File: config.mk
export PLATFORM = asap7
export DESIGN_NAME = fastserial_stream_bridge
export DESIGN_NICKNAME = d
export VERILOG_FILES = /design/src/rtl/fastserial_stream_bridge.sv
export SDC_FILE = /design/constraint.sdc
export NUM_CORES = 1
export LEC_CHECK = 0
export ABC_AREA = 1
export BUFFER_PORTS_ARGS = -buffer_cell BUFx2_ASAP7_75t_R
export CELL_PAD_IN_SITES_DETAIL_PLACEMENT = 2
export CELL_PAD_IN_SITES_GLOBAL_PLACEMENT = 2
export CORE_ASPECT_RATIO = 0.7
export CORE_MARGIN = 2
export CORE_UTILIZATION = 44
export CORNER = BC
export CTS_CLUSTER_DIAMETER = 20
export DETAILED_ROUTE_END_ITERATION = 8
export PLACE_DENSITY_LB_ADDON = 0.1
export RECOVER_POWER = 25
export SETUP_SLACK_MARGIN = 10.0
export SYNTH_ARGS = -nofsm -noshare
export SYNTH_HDL_FRONTEND = slang
export SYNTH_SLANG_ARGS = --single-unit
File: constraint.sdc
# times in ps, capacitances in fF
create_clock -name i_clk -period 450 [get_ports i_clk]
set_clock_uncertainty 5 [all_clocks]
set_input_delay 22.5 -clock i_clk [delete_from_list [all_inputs] [get_ports i_clk]]
set_output_delay 22.5 -clock i_clk [all_outputs]
set_load 3 [all_outputs]
File: src/rtl/fastserial_stream_bridge.sv
// Buffered bridge between the FTDI fast-serial byte engines and Avalon-ST byte streams.
// RX/TX FIFOs, TX handshake FSM keyed to the serializer busy flag, and drop/timeout statistics.
module fastserial_stream_bridge #(
  parameter int DATA_W      = 8,
  parameter int RX_DEPTH    = 16,
  parameter int TX_DEPTH    = 16,
  parameter int ACK_TIMEOUT = 64,
  parameter int CNT_W       = 16
) (
  input  logic                        i_clk,
  input  logic                        i_reset,
  input  logic [DATA_W-1:0]           i_rx_data,
  input  logic                        i_rx_ready,
  output logic                        o_rx_valid,
  output logic [DATA_W-1:0]           o_rx_data,
  input  logic                        i_rx_sink_ready,
  input  logic                        i_tx_valid,
  input  logic [DATA_W-1:0]           i_tx_data,
  output logic                        o_tx_src_ready,
  output logic [DATA_W-1:0]           o_tx_data,
  output logic                        o_tx_write,
  input  logic                        i_tx_busy,
  input  logic                        i_clear_stats,
  output logic [$clog2(RX_DEPTH):0]   o_rx_level,
  output logic [$clog2(TX_DEPTH):0]   o_tx_level,
  output logic                        o_rx_overflow,
  output logic [CNT_W-1:0]            o_rx_drop_cnt,
  output logic [CNT_W-1:0]            o_tx_timeout_cnt
);

  localparam int RX_AW = $clog2(RX_DEPTH);
  localparam int RX_LW = RX_AW + 1;
  localparam int TX_AW = $clog2(TX_DEPTH);
  localparam int TX_LW = TX_AW + 1;
  localparam int TMR_W = $clog2(ACK_TIMEOUT);

  typedef enum logic [1:0] {
    IDLE,
    STROBE,
    WAIT_ACK,
    WAIT_DONE
  } state_t;

  state_t state;

  // RX FIFO (first-word-fall-through)
  logic [DATA_W-1:0] rx_mem [RX_DEPTH];
  logic [RX_AW-1:0]  rx_wr_ptr;
  logic [RX_AW-1:0]  rx_rd_ptr;
  logic              rx_full;
  logic              rx_pop;
  logic              rx_push;
  logic              rx_drop;

  assign rx_full    = (o_rx_level == RX_LW'(RX_DEPTH));
  assign o_rx_valid = (o_rx_level != '0);
  assign o_rx_data  = rx_mem[rx_rd_ptr];
  assign rx_pop     = o_rx_valid && i_rx_sink_ready;
  // A full FIFO still accepts a byte when the head leaves in the same cycle.
  assign rx_push    = i_rx_ready && (!rx_full || rx_pop);
  assign rx_drop    = i_rx_ready && rx_full && !rx_pop;

  always_ff @(posedge i_clk) begin
    if (rx_push) begin
      rx_mem[rx_wr_ptr] <= i_rx_data;
    end
  end

  always_ff @(posedge i_clk) begin
    if (i_reset) begin
      rx_wr_ptr  <= '0;
      rx_rd_ptr  <= '0;
      o_rx_level <= '0;
    end else begin
      if (rx_push) begin
        rx_wr_ptr <= rx_wr_ptr + RX_AW'(1);
      end
      if (rx_pop) begin
        rx_rd_ptr <= rx_rd_ptr + RX_AW'(1);
      end
      if (rx_push && !rx_pop) begin
        o_rx_level <= o_rx_level + RX_LW'(1);
      end else if (!rx_push && rx_pop) begin
        o_rx_level <= o_rx_level - RX_LW'(1);
      end
    end
  end

  // TX FIFO
  logic [DATA_W-1:0] tx_mem [TX_DEPTH];
  logic [TX_AW-1:0]  tx_wr_ptr;
  logic [TX_AW-1:0]  tx_rd_ptr;
  logic              tx_push;
  logic              tx_pop;
  logic [TX_LW-1:0]  tx_level_nxt;

  assign tx_push = i_tx_valid && o_tx_src_ready;
  assign tx_pop  = (state == IDLE) && (o_tx_level != '0) && !i_tx_busy;

  always_comb begin
    tx_level_nxt = o_tx_level;
    if (tx_push && !tx_pop) begin
      tx_level_nxt = o_tx_level + TX_LW'(1);
    end else if (!tx_push && tx_pop) begin
      tx_level_nxt = o_tx_level - TX_LW'(1);
    end
  end

  always_ff @(posedge i_clk) begin
    if (tx_push) begin
      tx_mem[tx_wr_ptr] <= i_tx_data;
    end
  end

  always_ff @(posedge i_clk) begin
    if (i_reset) begin
      tx_wr_ptr      <= '0;
      tx_rd_ptr      <= '0;
      o_tx_level     <= '0;
      o_tx_src_ready <= 1'b1;
    end else begin
      if (tx_push) begin
        tx_wr_ptr <= tx_wr_ptr + TX_AW'(1);
      end
      if (tx_pop) begin
        tx_rd_ptr <= tx_rd_ptr + TX_AW'(1);
      end
      o_tx_level     <= tx_level_nxt;
      o_tx_src_ready <= (tx_level_nxt != TX_LW'(TX_DEPTH));
    end
  end

  // TX handshake FSM
  logic [TMR_W-1:0] ack_timer;
  logic             ack_timeout;

  assign ack_timeout = (state == WAIT_ACK) && !i_tx_busy && (ack_timer == TMR_W'(ACK_TIMEOUT - 1));

  always_ff @(posedge i_clk) begin
    if (i_reset) begin
      state      <= IDLE;
      o_tx_data  <= '0;
      o_tx_write <= 1'b0;
      ack_timer  <= '0;
    end else begin
      o_tx_write <= 1'b0;
      case (state)
        IDLE: begin
          if (tx_pop) begin
            o_tx_data  <= tx_mem[tx_rd_ptr];
            o_tx_write <= 1'b1;
            state      <= STROBE;
          end
        end
        STROBE: begin
          ack_timer <= '0;
          state     <= WAIT_ACK;
        end
        WAIT_ACK: begin
          if (i_tx_busy) begin
            state <= WAIT_DONE;
          end else if (ack_timeout) begin
            state <= IDLE;
          end else begin
            ack_timer <= ack_timer + TMR_W'(1);
          end
        end
        WAIT_DONE: begin
          if (!i_tx_busy) begin
            state <= IDLE;
          end
        end
        default: state <= IDLE;
      endcase
    end
  end

  // Statistics; clear wins over a same-cycle event
  always_ff @(posedge i_clk) begin
    if (i_reset || i_clear_stats) begin
      o_rx_overflow    <= 1'b0;
      o_rx_drop_cnt    <= '0;
      o_tx_timeout_cnt <= '0;
    end else begin
      if (rx_drop) begin
        o_rx_overflow <= 1'b1;
        if (o_rx_drop_cnt != '1) begin
          o_rx_drop_cnt <= o_rx_drop_cnt + CNT_W'(1);
        end
      end
      if (ack_timeout && (o_tx_timeout_cnt != '1)) begin
        o_tx_timeout_cnt <= o_tx_timeout_cnt + CNT_W'(1);
      end
    end
  end

endmodule

==> flow_summary.yaml <==
timing:
  max_freq_mhz: 2825
  hold_violations: 0
  holdWs_ps: 3.936
  period_minus_slack_ps: 353.9
  rsz0062_at_grt: "no"
  maxSlewHeadroom_pct: 24.64
  finalSetupViolations: 0
  drv_slew: 0
  tns_ps: 0
  tightest_slew_ps: 241.1
  final.period_utilization_pct: 78.65
synthesis:
  synth_area_leaders: "DFFHQNx1 (41%), NAND2x1 (10%), OA21x2 (10%)"
  syn_inst: 1919
  synth_top_area_cell: "DFFHQNx1"
  synth_area_um2: 241.9
  syn_nets: 1944
  synthDistinctLibCells: 36
  ys_warn_count: 1
  ys_seq_area_share_pct: 40.62
  synth_top_area_share_pct: 40.62
  yosys_register_bits: 337
  synth.avg_cell_area_um2: 0.1261
critical_path:
  worst-path-max-fanout: 60
  path_common_cell: "AO21x1"
  crit_path_cell_trace: "INVx2 -> AO21x1 -> AO21x1 -> AO21x1 -> AO21x1 -> OAI21x1 -> BUFx2"
  r2r_setup_slack_ps: 155
  worstSetupStartpointType: "flop"
  r2r_start: "o_rx_level[0]"
  crit_arrival_ps: 326
  reg2reg_depth: 12
  endpoint_kind: "output port"
  critPathTopFamily: "compound AO/OA/AOI/OAI gates"
  worst_path_largest_cell_delay_ps: 44
  crit_buf_inv: 2
  cpMaxStageDelayCell: "DFFHQNx2"
  worst_r2r_endpoint: "o_rx_level[3]"
  critPathKind: "reg2out"
  required_ps: 423
global_routing:
  grt_pass1_wl_um: 8613
  grt_max_degree: 69
  grt_pass1_vias: 15980
  gr-total-overflow: 0
  track_usage_pct: 8.652
cts:
  clockRootBuffer: "BUFx8"
  cts_tree: "built"
  clockBufferDepth: 3
  clkTransAtPathRegs_ps: 15
  ctsHtreeMaxLevel: 1
  clkLatencyLatePin_ps: 70
  numCtsBuffers: 18
  cts_sinks: 337
floorplan:
  core.rowCount: 72
  die_w_um: 32.03
  initial_utilization_pct: 44.49
  die-height_um: 23.62
  core_area_um2: 543.8
  die_area_um2: 756.4
  io-pin-count: 85
layout:
  antennaDiodeCount: 0
  final_cell_mix: "DFFHQNx1 (336), NAND2x1 (291), AO21x1 (275)"
  fin_cells: 2195
  final_common_cell: "DFFHQNx1"
  nets: 2027
  drive_above_1_share_pct: 26.46
  syn_to_final_growth_pct: 6.701
run:
  drv_cap: 0
place:
  routabilityCongestion: 0.5442
  dp_hpwl_um: 3744
  placedCellCount: 2088
  io_buffers: 84
min_path:
  hp-class: "in2reg"
  hold_end: "rx_mem[10][2]"
  hold_depth: 6
  hold_start: "i_rx_data[2]"
power_and_ir_drop:
  ir_drop_mv: 5.039
  p_leak_nw: 166.5
  power.density_nw_per_um2: 13300
route:
  drcViolationCount: 0
  vias: 16263
  vias_per_cell: 7.409
  wirelength_um: 5547
  drtIter0Drc: 280
  ant_nets: 0
  wl_per_cell_um: 2.527
  first_pass_iters: 4
outcome:
  status: "finished, final reports clean"
==> worst max path at each step <==
stage	start	to	slack [ps]	depth (start not counted)
after floorplan	o_rx_level[0]	o_rx_level[3]	170	12
after global placement	o_rx_level[0]	o_rx_level[3]	165	11
after detailed placement	o_rx_level[0]	o_rx_level[3]	161	11
after CTS	flop	o_rx_data[6]	107	7
after global routing	flop	o_rx_data[1]	81	7
final	flop	o_rx_data[1]	96	7
==> power breakdown <==
group	internal (W)	total, W	switching (W)
clock network	0.000511	0.000926	0.000414
registers	0.00135	0.00144	0.0000929
logic	0.000502	0.00107	0.000565
total	0.00236	0.00343	0.00107
==> synthesized netlist by cell type, drive strengths merged <==
cell	number
OA211	11
OAI22	1
AOI211	2
OAI21	29
AOI21	63
XOR2	19
NAND3	13
NOR2	207
OR3	2
INV	206
BUF	108
NOR3	6
AND2	21
DFFHQN	337
NAND2	311
AO22	3
AND4	3
AND3	33
AO21	275
FA	2
OA21	243
AOI22	5
AO221	19
==> sequential cells by signal (all words and copies together), names as in the netlist, 2 cells and up, named ones only <==
| register | flops |
|---|---|
| ack_timer | 6 |
| o_rx_drop_cnt | 16 |
| o_rx_level | 5 |
| o_tx_data | 8 |
| o_tx_level | 5 |
| o_tx_timeout_cnt | 16 |
| rx_mem | 128 |
| rx_rd_ptr | 4 |
| rx_wr_ptr | 4 |
| state | 2 |
| tx_mem | 128 |
| tx_rd_ptr | 4 |
| tx_wr_ptr | 4 |
==> stage by stage <==
| step | area (um2) | power, W | util (%) | setup WS (ps) |
|---|---|---|---|---|
| 6_report | 258.2 | 0.003435 | 47.47 | 96.07 |
| 5_1_grt | 258.2 | 0.003538 | 47.47 | 81.01 |
| 4_1_cts | 258.6 | 0.003460 | 47.55 | 106.9 |
| 3_5_place_dp | 244.6 | 0.002538 | 44.99 | 160.8 |
| 3_3_place_gp | 244.6 | 0.002527 | 44.99 | 165.1 |
| 2_1_floorplan | 241.9 | 0.002390 | - | 169.8 |
==> worst min-delay path, cell delays in order <==
cell and delay [ps]:
BUFx2 10, BUFx2 12, BUFx2 15, INVx1 9, NOR2x1 9, AO21x1 13
==> logic make-up (layout without fill, tap and decap cells) <==
kind of cell	Yosys count	after routing	share of synthesized area (%)
buffers and inverters	314	409	7.816
xor gates and xnor gates	19	19	1.259
AOI/OAI and AO/OA	651	651	26.97
DFF	337	337	40.62
adders and majority gates	2	2	0.1687
and+or+nand+nor	596	596	23.16
==> what timing repair did <==
action                                 4_1_cts  5_1_grt
endpoints found under the hold margin      215        1
setup buffers                                0        0
hold buffers                                74        1
resized for setup                            0        0
==> area by class of cell <==
cell class | instances | area [um2]
Inverter | 206 | 9.098
Sequential cell | 337 | 98.28
Multi-Input combinational cell | 1268 | 124.3
Fill cell | 3546 | 285.6
Clock inverter | 2 | 0.4520
Timing Repair Buffer | 171 | 12.64
Tap cell | 181 | 5.278
Clock buffer | 30 | 8.077
==> routing by layer <==
metal	wire [um]	GRT usage [%]
M7	0	0
M5	91	0.9360
M2	2658	22.32
M4	245	1.353
M6	0	0
M3	2553	17.19
(Power assumes the default switching activity.)
